<file path="src/rtl/pc_unit_if.sv">
// ----------------------------------------------------------------------------
// pc_unit_if : PC-update request and RAS status bundle | rev 1.0
// ----------------------------------------------------------------------------
`default_nettype none

interface pc_unit_if #(
  parameter int ADDR_W = 32
);
  logic              pc_write;
  logic [1:0]        pc_src;
  logic              link;
  logic [ADDR_W-1:0] branch_offset;
  logic [ADDR_W-1:0] jump_target;
  logic [ADDR_W-1:0] pc;
  logic [ADDR_W-1:0] ret_addr;
  logic              ras_empty;
  logic              ras_full;
  logic              ras_overflow;
  logic              ras_underflow;

  modport master (
    output pc_write, pc_src, link, branch_offset, jump_target,
    input  pc, ret_addr, ras_empty, ras_full, ras_overflow, ras_underflow
  );

  modport slave (
    input  pc_write, pc_src, link, branch_offset, jump_target,
    output pc, ret_addr, ras_empty, ras_full, ras_overflow, ras_underflow
  );
endinterface

`default_nettype wire

</file>
<file path="src/rtl/pc_unit.sv">
// ----------------------------------------------------------------------------
// pc_unit : program counter with return-address stack | rev 1.0
// ----------------------------------------------------------------------------
`default_nettype none

module pc_unit #(
  parameter int              ADDR_W    = 32,
  parameter int              RAS_DEPTH = 8,
  parameter logic [ADDR_W-1:0] RESET_PC = '0
) (
  input  wire logic   clk,
  input  wire logic   rst_n,
  pc_unit_if.slave    bus
);

  localparam int PTR_W = $clog2(RAS_DEPTH);
  localparam int CNT_W = PTR_W + 1;

  logic [ADDR_W-1:0] pc_q, pc_d;
  logic [CNT_W-1:0]  cnt_q, cnt_d;
  logic              ovf_q, ovf_d;
  logic              udf_q, udf_d;
  logic [ADDR_W-1:0] stack_q [RAS_DEPTH];

  logic [ADDR_W-1:0] pc_plus4;
  logic [ADDR_W-1:0] top_val;
  logic [PTR_W-1:0]  top_idx;
  logic [PTR_W-1:0]  wr_idx;
  logic              empty;
  logic              full;
  logic              push;

  assign empty    = (cnt_q == '0);
  assign full     = (cnt_q == CNT_W'(RAS_DEPTH));
  // Lower count bits wrap to 0 when full, so minus one still lands on the top slot
  assign top_idx  = cnt_q[PTR_W-1:0] - PTR_W'(1);
  assign wr_idx   = cnt_q[PTR_W-1:0];
  assign top_val  = empty ? '0 : stack_q[top_idx];
  assign pc_plus4 = pc_q + ADDR_W'(4);

  always_comb begin
    pc_d  = pc_q;
    cnt_d = cnt_q;
    ovf_d = ovf_q;
    udf_d = udf_q;
    push  = 1'b0;
    if (bus.pc_write) begin
      case (bus.pc_src)
        2'b00: pc_d = pc_plus4;
        2'b01: pc_d = pc_q + bus.branch_offset;
        2'b10: begin
          pc_d = bus.jump_target;
          if (bus.link) begin
            if (full) begin
              ovf_d = 1'b1;
            end else begin
              push  = 1'b1;
              cnt_d = cnt_q + CNT_W'(1);
            end
          end
        end
        default: begin
          if (empty) begin
            pc_d  = pc_plus4;
            udf_d = 1'b1;
          end else begin
            pc_d  = top_val;
            cnt_d = cnt_q - CNT_W'(1);
          end
        end
      endcase
    end
  end

  always_ff @(posedge clk) begin
    if (!rst_n) begin
      pc_q  <= RESET_PC;
      cnt_q <= '0;
      ovf_q <= 1'b0;
      udf_q <= 1'b0;
    end else begin
      pc_q  <= pc_d;
      cnt_q <= cnt_d;
      ovf_q <= ovf_d;
      udf_q <= udf_d;
      if (push) begin
        stack_q[wr_idx] <= pc_plus4;
      end
    end
  end

  assign bus.pc            = pc_q;
  assign bus.ret_addr      = top_val;
  assign bus.ras_empty     = empty;
  assign bus.ras_full      = full;
  assign bus.ras_overflow  = ovf_q;
  assign bus.ras_underflow = udf_q;

endmodule

`default_nettype wire

</file>
<file path="src/flat_wrapper.sv">
// flat-port wrapper written by rule: the top's interface ports become plain ports
module pc_unit_flat 
#(
  parameter int              ADDR_W    = 32,
  parameter int              RAS_DEPTH = 8,
  parameter logic [ADDR_W-1:0] RESET_PC = '0
)
  (clk, rst_n, bus_pc_write, bus_pc_src, bus_link, bus_branch_offset, bus_jump_target, bus_pc, bus_ret_addr, bus_ras_empty, bus_ras_full, bus_ras_overflow, bus_ras_underflow);
  pc_unit_if #(.ADDR_W(ADDR_W)) bus_i ();
  input  wire logic clk;
  input  wire logic rst_n;
  input wire logic [$bits(bus_i.pc_write)-1:0] bus_pc_write;
  input wire logic [$bits(bus_i.pc_src)-1:0] bus_pc_src;
  input wire logic [$bits(bus_i.link)-1:0] bus_link;
  input wire logic [$bits(bus_i.branch_offset)-1:0] bus_branch_offset;
  input wire logic [$bits(bus_i.jump_target)-1:0] bus_jump_target;
  output wire logic [$bits(bus_i.pc)-1:0] bus_pc;
  output wire logic [$bits(bus_i.ret_addr)-1:0] bus_ret_addr;
  output wire logic [$bits(bus_i.ras_empty)-1:0] bus_ras_empty;
  output wire logic [$bits(bus_i.ras_full)-1:0] bus_ras_full;
  output wire logic [$bits(bus_i.ras_overflow)-1:0] bus_ras_overflow;
  output wire logic [$bits(bus_i.ras_underflow)-1:0] bus_ras_underflow;
  assign bus_i.pc_write = bus_pc_write;
  assign bus_i.pc_src = bus_pc_src;
  assign bus_i.link = bus_link;
  assign bus_i.branch_offset = bus_branch_offset;
  assign bus_i.jump_target = bus_jump_target;
  assign bus_pc = bus_i.pc;
  assign bus_ret_addr = bus_i.ret_addr;
  assign bus_ras_empty = bus_i.ras_empty;
  assign bus_ras_full = bus_i.ras_full;
  assign bus_ras_overflow = bus_i.ras_overflow;
  assign bus_ras_underflow = bus_i.ras_underflow;
  pc_unit #(.ADDR_W(ADDR_W), .RAS_DEPTH(RAS_DEPTH), .RESET_PC(RESET_PC)) u_core (.clk(clk), .rst_n(rst_n), .bus(bus_i));
endmodule
</file>
<file path="config.mk">
export PLATFORM = ihp-sg13g2
export DESIGN_NAME = pc_unit_flat
export DESIGN_NICKNAME = d
export VERILOG_FILES = /design/src/rtl/pc_unit_if.sv /design/src/rtl/pc_unit.sv /design/src/flat_wrapper.sv
export SDC_FILE = /design/constraint.sdc
export NUM_CORES = 1
export LEC_CHECK = 0
export BUFFER_PORTS_ARGS = -buffer_cell sg13g2_buf_2
export CORE_AREA = 18 18 338 341
export DETAILED_ROUTE_END_ITERATION = 10
export DIE_AREA = 0 0 356 359
export GPL_TIMING_DRIVEN = 0
export PLACE_DENSITY = 0.58
export SYNTH_ARGS = -nofsm -noshare
export SYNTH_HDL_FRONTEND = slang
export SYNTH_SLANG_ARGS = --single-unit
</file>
<file path="constraint.sdc">
create_clock -name clk -period 3.4 [get_ports clk]
set_clock_uncertainty 0.2 [all_clocks]
set_input_delay 0.34 -clock clk [delete_from_list [all_inputs] [get_ports clk]]
set_output_delay 0.34 -clock clk [all_outputs]
set_load 0.03 [all_outputs]
</file>
# Yosys cells after proc, flatten, opt, wreduce, memory -nomap -nowiden
# Memory sizes are Yosys's and may differ from the RTL's.
# Cells that the tools add are included.
[op_classes] n_addsub=5 multipliers=0 div=0 n_lt_le_gt_ge=0 eq_ne=6 n_shift=0 mux=14 bitwise=2 n_reduce_logical=7
[op_table] operator="one-hot mux 32 bit (3 select lines)" n=1
[op_table] operator="2-to-1 mux 32 bit" n=2
[op_table] operator="adder 32 x 3 -> 32 bit, second input constant" n=1
[op_table] operator="adder 32 bit" n=1
[op_table] operator="2-to-1 mux 4 bit" n=3
[op_table] operator="one-hot mux 4 bit (2 select lines)" n=1
[op_table] operator="2-to-1 mux 1 bit" n=7
[op_table] operator="!= test 2 bit, second input constant" n=3
[op_table] operator="AND reduction 5 bit" n=1
[op_table] operator="adder 4 x 1 -> 4 bit, second input constant" n=1
[op_table] operator="== test 4 bit, second input constant" n=1
[op_table] operator="zero test 4 bit" n=1
[op_table] operator="AND reduction 4 bit" n=1
[op_table] operator="subtractor 4 x 1 -> 4 bit, second input constant" n=1
[op_table] operator="AND reduction 3 bit" n=1
[op_table] operator="OR reduction 3 bit" n=1
[op_table] operator="subtractor 3 x 1 -> 3 bit, second input constant" n=1
[op_table] operator="== test 2 x 1 -> 1 bit, second input constant" n=1
[op_table] operator="== test 2 bit, second input constant" n=1
[op_table] operator="zero test 2 bit" n=1
[op_table] operator="inverter 1 bit" n=2
[op_table] operator="OR reduction 2 bit" n=1
[totals] regBits=38 latch_bits=0 ram_bits=256 rom_bits=0 input_bits=70 output_inout_bits=68 elab_cells=39 mem_count=1
[mem_list] memory="u_core.stack_q" depth=8 word_bits=32 rd=1 rd_clocked_by_memory_dff=0 wr=1 line_no="pc_unit.sv:23" source="logic [ADDR_W-1:0] stack_q [RAS_DEPTH];"

# Longest topological paths before layout
# Gate-level depths: netlist of the first run.
[depth] ltp_word=8 ltp_mapped=17 mapped_depth_nobuf=11

# Worst setup path before layout of the first run
# Ideal clock, no wire load.
[synth_timing] kind="reg2reg" from="register u_core.pc_q[5] (netlist: u_core.bus.pc[5])" to="register u_core.pc_q[29] (netlist: u_core.bus.pc[29])" setup_time_ns=0.123 arrival_ns=2.068 required_ns=3.077 slack_ns=1.009 stages_incl_launch_ff=18 path_buffers=7 period_less_slack_ns=2.391 path_cell_list="dfrbpq_1 buf_8 and4_1 buf_2 nand4_1 buf_2 nor4_2 buf_8 and3_1 buf_2 and4_1 buf_4 and3_1 xnor2_1 buf_8 o21ai_1 a221oi_1 nor2_1"
[synth_via] elab_chain_len=3 word_cells_on_any_way=4 classes_between="add/sub: 2; mux: 2"
[synth_rtl] element="start: declaration" line_no="pc_unit.sv:19" source="logic [ADDR_W-1:0] pc_q, pc_d;"
[synth_rtl] element="start signal: assignment" line_no="pc_unit.sv:82" source="pc_q <= pc_d;"
[synth_rtl] element="adder 32 x 3 -> 32 bit" line_no="pc_unit.sv:39" source="assign pc_plus4 = pc_q + ADDR_W'(4);"
[synth_rtl] element="2-to-1 mux 32 bit" line_no="pc_unit.sv:63" source="if (empty) begin"
[synth_rtl] element="one-hot mux 32 bit (3 select lines) (*)" line_no="pc_unit.sv:48" source="case (bus.pc_src)"
# Mark *: on every way between the ends. The rest lies on a longest branch, timed or not.
# A chain may end at the register's enable or synchronous reset.

# Worst setup path after layout of the first run
[layout_timing] from="register u_core.cnt_q[1]" to="output bus_ret_addr[18]"
[layout_via] elab_chain_len=3 word_cells_on_any_way=4 classes_between="add/sub: 1; mux: 1; reduce/logical: 1; memory: 1"
[layout_rtl] element="start: declaration" line_no="pc_unit.sv:20" source="logic [CNT_W-1:0] cnt_q, cnt_d;"
[layout_rtl] element="start signal: assignment" line_no="pc_unit.sv:83" source="cnt_q <= cnt_d;"
[layout_rtl] element="subtractor 3 x 1 -> 3 bit" line_no="pc_unit.sv:36" source="assign top_idx = cnt_q[PTR_W-1:0] - PTR_W'(1);"
[layout_rtl] element="memory read (8 x 32 bit)"
[layout_rtl] element="2-to-1 mux 32 bit (*)" line_no="pc_unit.sv:38" source="assign top_val = empty ? '0 : stack_q[top_idx];"
[layout_rtl] element="end: declaration" line_no="flat_wrapper.sv:18" source="output wire logic [$bits(bus_i.ret_addr)-1:0] bus_ret_addr;"
# Marks and branches as above.

==> impl_metrics.json, run 1 <==
{
  "area_growth_pct": 21.3,
  "final_area_mm2": 0.0368,
  "syn_inst": 1829,
  "hpwl_um": 73200,
  "yosysTopAreaCell": "dfrbpq_1",
  "worst-path-max-fanout": 8,
  "via_count": 15500,
  "ys_types": 34,
  "grt_pass1_vias": 15300,
  "grt-ovfl-total": 0,
  "place_congestion": 0.482,
  "htreeDepth": 3,
  "max_cap_violations": 0,
  "numCtsBuffers": 46,
  "crit_slowest_cell": "buf_1",
  "crit_arrival_ns": 2.65,
  "synth_top_area_share_pct": 47.4,
  "period_share_pct": 93.8,
  "syn_area_per_cell_um2": 16.6,
  "fin_crit_ns": 3.19,
  "final-hold-violation-count": 0,
  "worst_slew_pin_slew_ns": 0.569,
  "cpPeakStageDelay_ns": 0.30,
  "max-slew-margin-rel_pct": 77.3,
  "die_x_um": 356,
  "dp_slack_ns": -0.595,
  "rsz0062_at_grt": "false",
  "worstPathRequired_ns": 2.86,
  "crit_buf_inv": 7,
  "cpLargestDelayFamily": "buffers and inverters",
  "crit_chain": "buf_2 -> buf_1 -> nor2_1 -> xnor2_1 -> buf_1 -> buf_1 -> buf_1 -> buf_1 -> nand2_1 -> a21oi_1 -> buf_2",
  "nWellTaps": 0,
  "clockBufferDepth": 3,
  "clk_pin_slew_ns": 0.02,
  "metal2_length_um": 42600,
  "wire_per_inst_um": 37.2,
  "outcome": "finished clean",
  "synth_top_cells_by_area": "dfrbpq_1 (47%), mux4_1 (7.9%), o21ai_1 (7.3%)",
  "start_util_pct": 29.6,
  "hold_slack_ns": 0.0814,
  "antenna_found_initial": 0,
  "cp-start-kind": "flop",
  "setup_slack_ns": 0.212,
  "wl_metal4_um": 4470,
  "cts_hold_buf": 0,
  "first_iter_violations": 1053,
  "rows": 85,
  "cts.sinks": 294,
  "hold_class": "flop to flop",
  "wl_metal3_um": 43000,
  "yosys_warnings": 1,
  "synthFlopType": "dfrbpq_1",
  "worst_path_most_repeated_cell": "buf_1",
  "first_pass_iters": 5,
  "crit_type": "flop to output port",
  "post_dp_cell_area_mm2": 0.0345,
  "drc": 0,
  "nNetsFinal": 2494,
  "grt_pass1_wl_um": 128000,
  "setup_viol": 0,
  "cts_tree": "built",
  "netlist_area_mm2": 0.0304,
  "dieArea_mm2": 0.128,
  "drive_gt1_share_pct": 10.2,
  "max_freq_mhz": 314,
  "diodes": 0,
  "reg2reg_slack_ns": 0.22,
  "clockRootBuffer": "buf_16",
  "ir_drop_mv": 4.92,
  "maxSlewViolCount": 0,
  "route.antenna.remaining_nets": 0,
  "wl_um": 90300,
  "clkLatencyLatePin_ns": 0.28,
  "coreArea_mm2": 0.103,
  "nFillCells": 6543,
  "grt_use_total_pct": 9.03,
  "drv_fanout": 0,
  "powerDensity_mw_per_mm2": 259,
  "grt_start_max_net_pins": 9,
  "via_per_inst": 6.37,
  "ios": 138,
  "die_y_um": 359,
  "crit_path_end_kind": "output port",
  "synth_seq_cells": 294,
  "p_leak_uw": 4.30,
  "portBuffers": 111,
  "yosysSeqAreaShare_pct": 47.4
}
power breakdown:
group          total (uW)  internal [uW]  switching, uW
combinational        1200            466            737
clock                3200           2100           1100
sequential           5120           5040           88.8
state kept, by name, summed over array words and instances (netlist names):
register / cells
u_core.cnt_q: 4
u_core.bus.ras_underflow: 1
u_core.bus.ras_overflow: 1
u_core.stack_q: 256
u_core.bus.pc: 32
final cells by class:
cell class                      count  area [um2]  area share [%]
Buffer                            228        1970            5.34
Clock buffer                       49        2220            6.03
Clock inverter                      1        7.26          0.0197
Inverter                           28         154           0.419
Multi-Input combinational cell   1278       13900            37.7
Sequential cell                   294       14400            39.1
Tie cell                          294        2130            5.79
Timing Repair Buffer              254        2080            5.63
per-layer routing:
metal / up-vias / part of all wire (%) / GRT usage (%)
Metal3: 570 / 48 / 15.3
Metal1: 7465 / - / -
Metal5: - / 0.16 / 0
Metal2: 7405 / 47 / 21.3
Metal4: 17 / 5.0 / 0.137
worst register-to-register path, delay by kind of cell (launching register included):
family	cells	stage delay, ns
DFF	1	0.18
and+or+nand+nor	2	0.31
AOI/OAI and AO/OA	1	0.10
buffers and inverters	13	2.27
repair_timing:
item                                    CTS  global route
setup buffers                             0             0
gates resized for setup                  12            11
cloned                                    0             0
endpoints found under the setup margin  178            55
cell usage after synthesis (2+ instances only):
| library cell | number |
|---|---|
| a21o_1 | 16 |
| a21oi_1 | 189 |
| a221oi_1 | 28 |
| a22oi_1 | 20 |
| and2_1 | 15 |
| and3_1 | 8 |
| and4_1 | 5 |
| buf_1 | 167 |
| buf_2 | 37 |
| buf_4 | 16 |
| buf_8 | 8 |
| dfrbpq_1 | 294 |
| inv_1 | 27 |
| mux2_1 | 42 |
| mux4_1 | 63 |
| nand2_1 | 274 |
| nand2b_1 | 13 |
| nand3_1 | 27 |
| nand3b_1 | 5 |
| nand4_1 | 9 |
| nor2_1 | 177 |
| nor2b_1 | 18 |
| nor3_1 | 23 |
| nor4_1 | 2 |
| o21ai_1 | 245 |
| or2_1 | 7 |
| or3_1 | 2 |
| xnor2_1 | 52 |
| xor2_1 | 35 |
path summary, 6_finish.rpt:
check,start,to,cells past startpoint
max,u_core.cnt_q[1],bus_ret_addr[18],11
min,u_core.stack_q[7][24],u_core.stack_q[7][24],2
max reg2reg,u_core.cnt_q[0],u_core.stack_q[1][19],16
min reg2reg,u_core.stack_q[7][24],u_core.stack_q[7][24],2
cells in the final DEF, fill, tap and decap left out, drive strengths merged:
cell type / instances
nand3b: 5
xnor2: 52
inv: 29
nor2: 177
or4: 1
a21oi: 190
nand2b: 13
o21ai: 245
and4: 5
nor3: 23
xor2: 35
a22oi: 20
a21o: 16
nand4: 9
tiehi: 294
and3: 8
or3: 2
a221oi: 28
mux4: 63
dfrbpq: 294
and2: 15
nor4: 3
or2: 7
mux2: 42
buf: 531
nand3: 27
nand2: 274
nor2b: 18
stage by stage:
step                      utilization [%]  cells  power (uW)  TNS (ns)
after floorplan                         -   2122        5900         0
after global placement               32.6   2233        6250         0
after detailed placement             33.6   2376        6330    -49.31
after CTS                            35.8   2426        9500  -0.00124
after global routing                 35.9   2426        9740         0
final                                35.9   2426        9530         0
logic make-up after synthesis:
group / count (synthesis) / share of synthesized area [%]
buf+inv: 256 / 6.99
other cells: 1 / 0.0239
simple gates: 587 / 15.2
mux: 105 / 10.4
flops: 294 / 47.4
compound gates: 499 / 15.7
xor+xnor: 87 / 4.16
(Power assumes the default switching activity.)
==> inputs of run 2 (changes only) <==
Settings changed: CORE_AREA 18 18 338 341 to 18 18 266 269, DIE_AREA 0 0 356 359 to 0 0 284 287, PLACE_DENSITY 0.58 to 0.81.
==> run 2 against run 1 <==
Net effect: sequential power is essentially flat; largest power group unchanged; non-clock buffer count did not move; core utilization increased by 23 points; largest cell class unchanged.
==> impl_metrics.json, run 2 (synthesis results as in run 1) <==
{
  "hpwl_um": 66200,
  "layout_common_cells": "buf_1 (296), dfrbpq_1 (294), tiehi (294), nand2_1 (274), o21ai_1 (245)",
  "grt_use_total_pct": 13.0,
  "place_congestion": 0.490,
  "grt_pass1_vias": 15300,
  "crit_chain": "buf_4 -> buf_1 -> buf_1 -> buf_1 -> buf_1 -> buf_1 -> a22oi_1 -> a21oi_1 -> a21oi_1 -> nor2_1 -> buf_2",
  "rsz0062_at_grt": "false",
  "cp.depth": 11,
  "first_iter_violations": 1577,
  "wire_per_inst_um": 34.3,
  "crit_buf_inv": 7,
  "crit_type": "flop to output port",
  "worst_slew_pin_slew_ns": 0.621,
  "grt-ovfl-total": 0,
  "drc": 0,
  "busiest_layer": "Metal2",
  "crit_slowest_cell": "buf_1",
  "worstPathRequired_ns": 2.86,
  "drive_gt1_share_pct": 9.89,
  "min_delay_path_depth": 3,
  "clk_pin_slew_ns": 0.03,
  "largest_reg_flops": 256,
  "portBuffers": 111,
  "reg2reg_to": "u_core.stack_q[1][18]",
  "r2r_cells": 16,
  "nWellTaps": 0,
  "gr-usage-metal3_pct": 20.0,
  "coreArea_mm2": 0.0618,
  "max-slew-margin-rel_pct": 75.2,
  "use_metal4_pct": 1.99,
  "hold_class": "input port to flop",
  "max_freq_mhz": 305,
  "p_leak_uw": 1.81,
  "crit_arrival_ns": 2.74,
  "critPathCapture": "bus_ret_addr[14]",
  "grt_start_max_net_pins": 9,
  "startpoint": "u_core.cnt_q[0]",
  "clkLatencyLatePin_ns": 0.31,
  "post_dp_cell_area_mm2": 0.0345,
  "dieArea_mm2": 0.0815,
  "area_growth_pct": 20.6,
  "drv_fanout": 0,
  "rows": 66,
  "regMostFlops": "u_core.stack_q",
  "via_count": 15900,
  "tns_ns": 0,
  "metal2_usage_pct": 31.6,
  "route.antenna.remaining_nets": 0,
  "max_cap_violations": 0,
  "wl_um": 83200,
  "period_share_pct": 96.5,
  "ir_drop_mv": 6.00,
  "crit_path_end_kind": "output port",
  "final_util_pct": 59.2,
  "clockRootBuffer": "buf_8",
  "fin_crit_ns": 3.28,
  "setup_viol": 0,
  "power_uw": 9250,
  "final_area_mm2": 0.0366,
  "powerDensity_mw_per_mm2": 253,
  "hold_slack_ns": 0.0773,
  "final_common_cell": "buf_1",
  "final-hold-violation-count": 0,
  "htreeDepth": 3,
  "die_y_um": 287,
  "cts.sinks": 294,
  "clockBufferDepth": 3,
  "die_x_um": 284,
  "nFillCells": 3114,
  "cts_tree": "built",
  "worst_path_most_repeated_cell": "buf_1",
  "via_per_inst": 6.57,
  "nNetsFinal": 2494,
  "diodes": 0,
  "maxSlewViolCount": 0,
  "outcome": "finished clean",
  "first_pass_iters": 5,
  "cpPeakStageDelay_ns": 0.40,
  "ios": 138,
  "cpLargestDelayFamily": "buffers and inverters",
  "hp-start": "rst_n",
  "start_util_pct": 49.1,
  "grt_pass1_wl_um": 120000,
  "worst-path-max-fanout": 8,
  "cp-start-kind": "flop",
  "numCtsBuffers": 46,
  "rr_startpoint": "u_core.cnt_q[0]",
  "antenna_found_initial": 0,
  "reg2reg_slack_ns": 0.14
}
-- run 2: changes by cell type in the layout (fill, tap and decap cells not counted) --
cell,before,now
a21oi_2,8,1
a21oi_1,182,189
buf_16,49,40
buf_8,8,17
-- run 2: worst reg2reg max path, stage by stage, from the launching register on --
cell and delay [ns]:
dfrbpq_1 0.18, buf_4 0.10, buf_1 0.20, buf_2 0.20
buf_4 0.21, buf_4 0.17, buf_2 0.21, buf_2 0.18
buf_2 0.20, nor2b_1 0.19, and2_1 0.12, buf_1 0.11
buf_2 0.12, buf_1 0.21, buf_1 0.20, buf_2 0.20
a21oi_1 0.10
-- run 2: final cells by class --
type	count	area [um2]	area share, %
multi-input cells	1278	13800	37.8
inverters	28	154	0.421
tie cells	294	2130	5.83
repair buffers	254	2080	5.67
clock inverters	1	7.26	0.0198
plain buffers	228	1970	5.38
flip-flops and latches	294	14400	39.3
clock buffers	49	2030	5.54
-- run 2: power by group --
| group | total [uW] | switching [uW] | internal, uW |
|---|---|---|---|
| logic | 1170 | 707 | 466 |
| registers | 5120 | 90.2 | 5030 |
| clock network | 2950 | 1050 | 1900 |
| total | 9250 | 1850 | 7400 |
-- run 2: per-layer routing --
layer	up-vias	wire, um
Metal1	7479	-
Metal5	-	411
Metal4	35	9200
Metal3	964	35600
Metal2	7468	38000
-- run 2: worst min-delay path by stage --
stage | end
after detailed placement | u_core.stack_q[4][28]
after global routing | u_core.bus.ras_overflow
after CTS | u_core.bus.ras_overflow
final | u_core.bus.ras_overflow
after global placement | u_core.stack_q[4][26]
after floorplan | u_core.stack_q[4][10]
-- run 2: what timing repair did --
item,4_1_cts,5_1_grt
resized for setup,10,6
hold buffers,0,0
endpoints found under the setup margin,151,21
setup buffers,0,0
-- run 2: through the flow --
step                      worst slack, ns  std cells
after floorplan                      1.01       2122
after global placement              0.577       2233
after detailed placement           -0.468       2376
after CTS                         0.00144       2426
after global routing              0.00220       2426
final                               0.119       2426
==> inputs of run 3 (changes only) <==
Settings changed: CORE_AREA 18 18 266 269 to 18 18 236 239, DIE_AREA 0 0 284 287 to 0 0 254 257, PLACE_DENSITY 0.81 to 0.95.
==> run 3 against run 2 <==
Net effect: die area decreased by 20%; critical path type is now flop to flop; register-to-register slack got worse by 0.13 ns; largest cell class unchanged; hold slack worse by 0.0015 ns.
==> impl_metrics.json, run 3 (synthesis results as in run 1) <==
{
  "outcome": "finished clean",
  "wl_metal4_um": 23800,
  "worst-path-max-fanout": 8,
  "min_to": "u_core.bus.ras_overflow",
  "final-hold-violation-count": 0,
  "first_iter_violations": 2797,
  "fin_crit_ns": 3.39,
  "final_util_pct": 76.8,
  "hp-start": "rst_n",
  "reg2reg_to": "u_core.stack_q[3][15]",
  "cts_setup_buffers": 0,
  "rows": 58,
  "grt_start_max_net_pins": 9,
  "setup_viol": 0,
  "layout_common_cells": "buf_1 (295), dfrbpq_1 (294), tiehi (294), nand2_1 (274), o21ai_1 (245)",
  "cts_resized": 11,
  "grt_pass1_wl_um": 151000,
  "antenna_found_initial": 0,
  "layoutNonFillerInstCount": 2426,
  "clk_pin_slew_ns": 0.03,
  "clkLatencyLatePin_ns": 0.32,
  "max_cap_violations": 0,
  "die_x_um": 254,
  "crit_arrival_ns": 3.35,
  "dieArea_mm2": 0.0653,
  "wire_per_inst_um": 43.8,
  "start_util_pct": 63.7,
  "drive_gt1_share_pct": 9.93,
  "rr_startpoint": "u_core.cnt_q[0]",
  "period_share_pct": 99.7,
  "min_delay_path_depth": 3,
  "setup_slack_ns": 0.00912,
  "clockRootBuffer": "buf_8",
  "p_leak_uw": 1.01,
  "grt_pass1_vias": 17700,
  "nWellTaps": 0,
  "powerDensity_mw_per_mm2": 259,
  "metal2_length_um": 42100,
  "max_freq_mhz": 295,
  "reg2reg_slack_ns": 0.009,
  "ir_drop_mv": 3.23,
  "grt_use_total_pct": 21.0,
  "coreArea_mm2": 0.0477,
  "largest_reg_flops": 256,
  "tns_ns": 0,
  "drc": 0,
  "final_common_cell": "buf_1",
  "wl_metal3_um": 39300,
  "hold_class": "input port to flop",
  "route.antenna.remaining_nets": 0,
  "grt-ovfl-total": 0,
  "rsz0062_at_grt": "false",
  "drv_fanout": 0,
  "hpwl_um": 69700,
  "cp-start-kind": "flop",
  "dp_slack_ns": -0.390,
  "max-slew-margin-rel_pct": 76.0,
  "wl_um": 106000,
  "worst_slew_pin_slew_ns": 0.601,
  "r2r_cells": 15,
  "via_count": 18900,
  "htreeDepth": 3,
  "portBuffers": 111,
  "ios": 138,
  "clockBufferDepth": 3,
  "cts.sinks": 294,
  "crit_type": "flop to flop",
  "numCtsBuffers": 46,
  "nNetsFinal": 2494,
  "maxSlewViolCount": 0,
  "first_pass_iters": 5,
  "place_congestion": 0.577,
  "via_per_inst": 7.78,
  "final_area_mm2": 0.0366,
  "die_y_um": 257,
  "worstPathRequired_ns": 3.35,
  "crit_path_end_kind": "flop",
  "cts_tree": "built",
  "diodes": 0,
  "cts_hold_buf": 0,
  "post_dp_cell_area_mm2": 0.0345,
  "regMostFlops": "u_core.stack_q",
  "area_growth_pct": 20.6,
  "dp_cells": 2376
}
[run 3: layout make-up]
type | instances | area, um2
buffer | 228 | 1970
clock buffer | 49 | 2030
clock inverter | 1 | 7.26
fill | 1592 | 11100
inverter | 28 | 154
multi-input combinational | 1278 | 13800
sequential | 294 | 14400
tie | 294 | 2130
timing repair buffer | 254 | 2080
[run 3: critical path, cell delays in order, from the launching register on]
cell      delay (ns)
dfrbpq_1        0.18
buf_4           0.11
buf_1           0.24
buf_2           0.21
buf_4           0.23
buf_4           0.16
buf_2           0.22
buf_2           0.18
buf_2           0.20
nand2_1         0.19
nor3_1          0.19
buf_1           0.24
buf_1           0.18
buf_1           0.25
nor2_1          0.08
a21oi_1         0.14
[run 3: how the worst max path moves through the flow]
stage	slack, ns	end	start	depth (start not counted)
after floorplan	1.01	u_core.bus.pc[29]	u_core.bus.pc[5]	17
after global placement	0.66	u_core.bus.pc[30]	bus_branch_offset[1]	14
after detailed placement	-0.39	u_core.stack_q[1][22]	u_core.cnt_q[0]	16
after CTS	0.04	bus_ret_addr[10]	u_core.cnt_q[1]	10
after global routing	0.02	u_core.stack_q[3][23]	u_core.cnt_q[0]	15
final	0.009	u_core.stack_q[3][15]	u_core.cnt_q[0]	15
[run 3: per-layer routing]
metal,track usage (%),share of wire (%)
Metal5,0.126,1.1
Metal4,10.9,22
Metal3,27.2,37
Metal2,49.7,40
[run 3: per-stage QoR]
step / hold WS [ns] / total power (uW)
3_3_place_gp: 0.0707 / 6170
6_report: 0.0758 / 9500
5_1_grt: 0.0481 / 9590
3_5_place_dp: 0.0769 / 6300
2_1_floorplan: 0.0622 / 5900
4_1_cts: 0.0469 / 9280
[run 3: where the power goes]
group	switching, uW	internal [uW]
clock network	1150	1900
logic	819	466
registers	123	5030
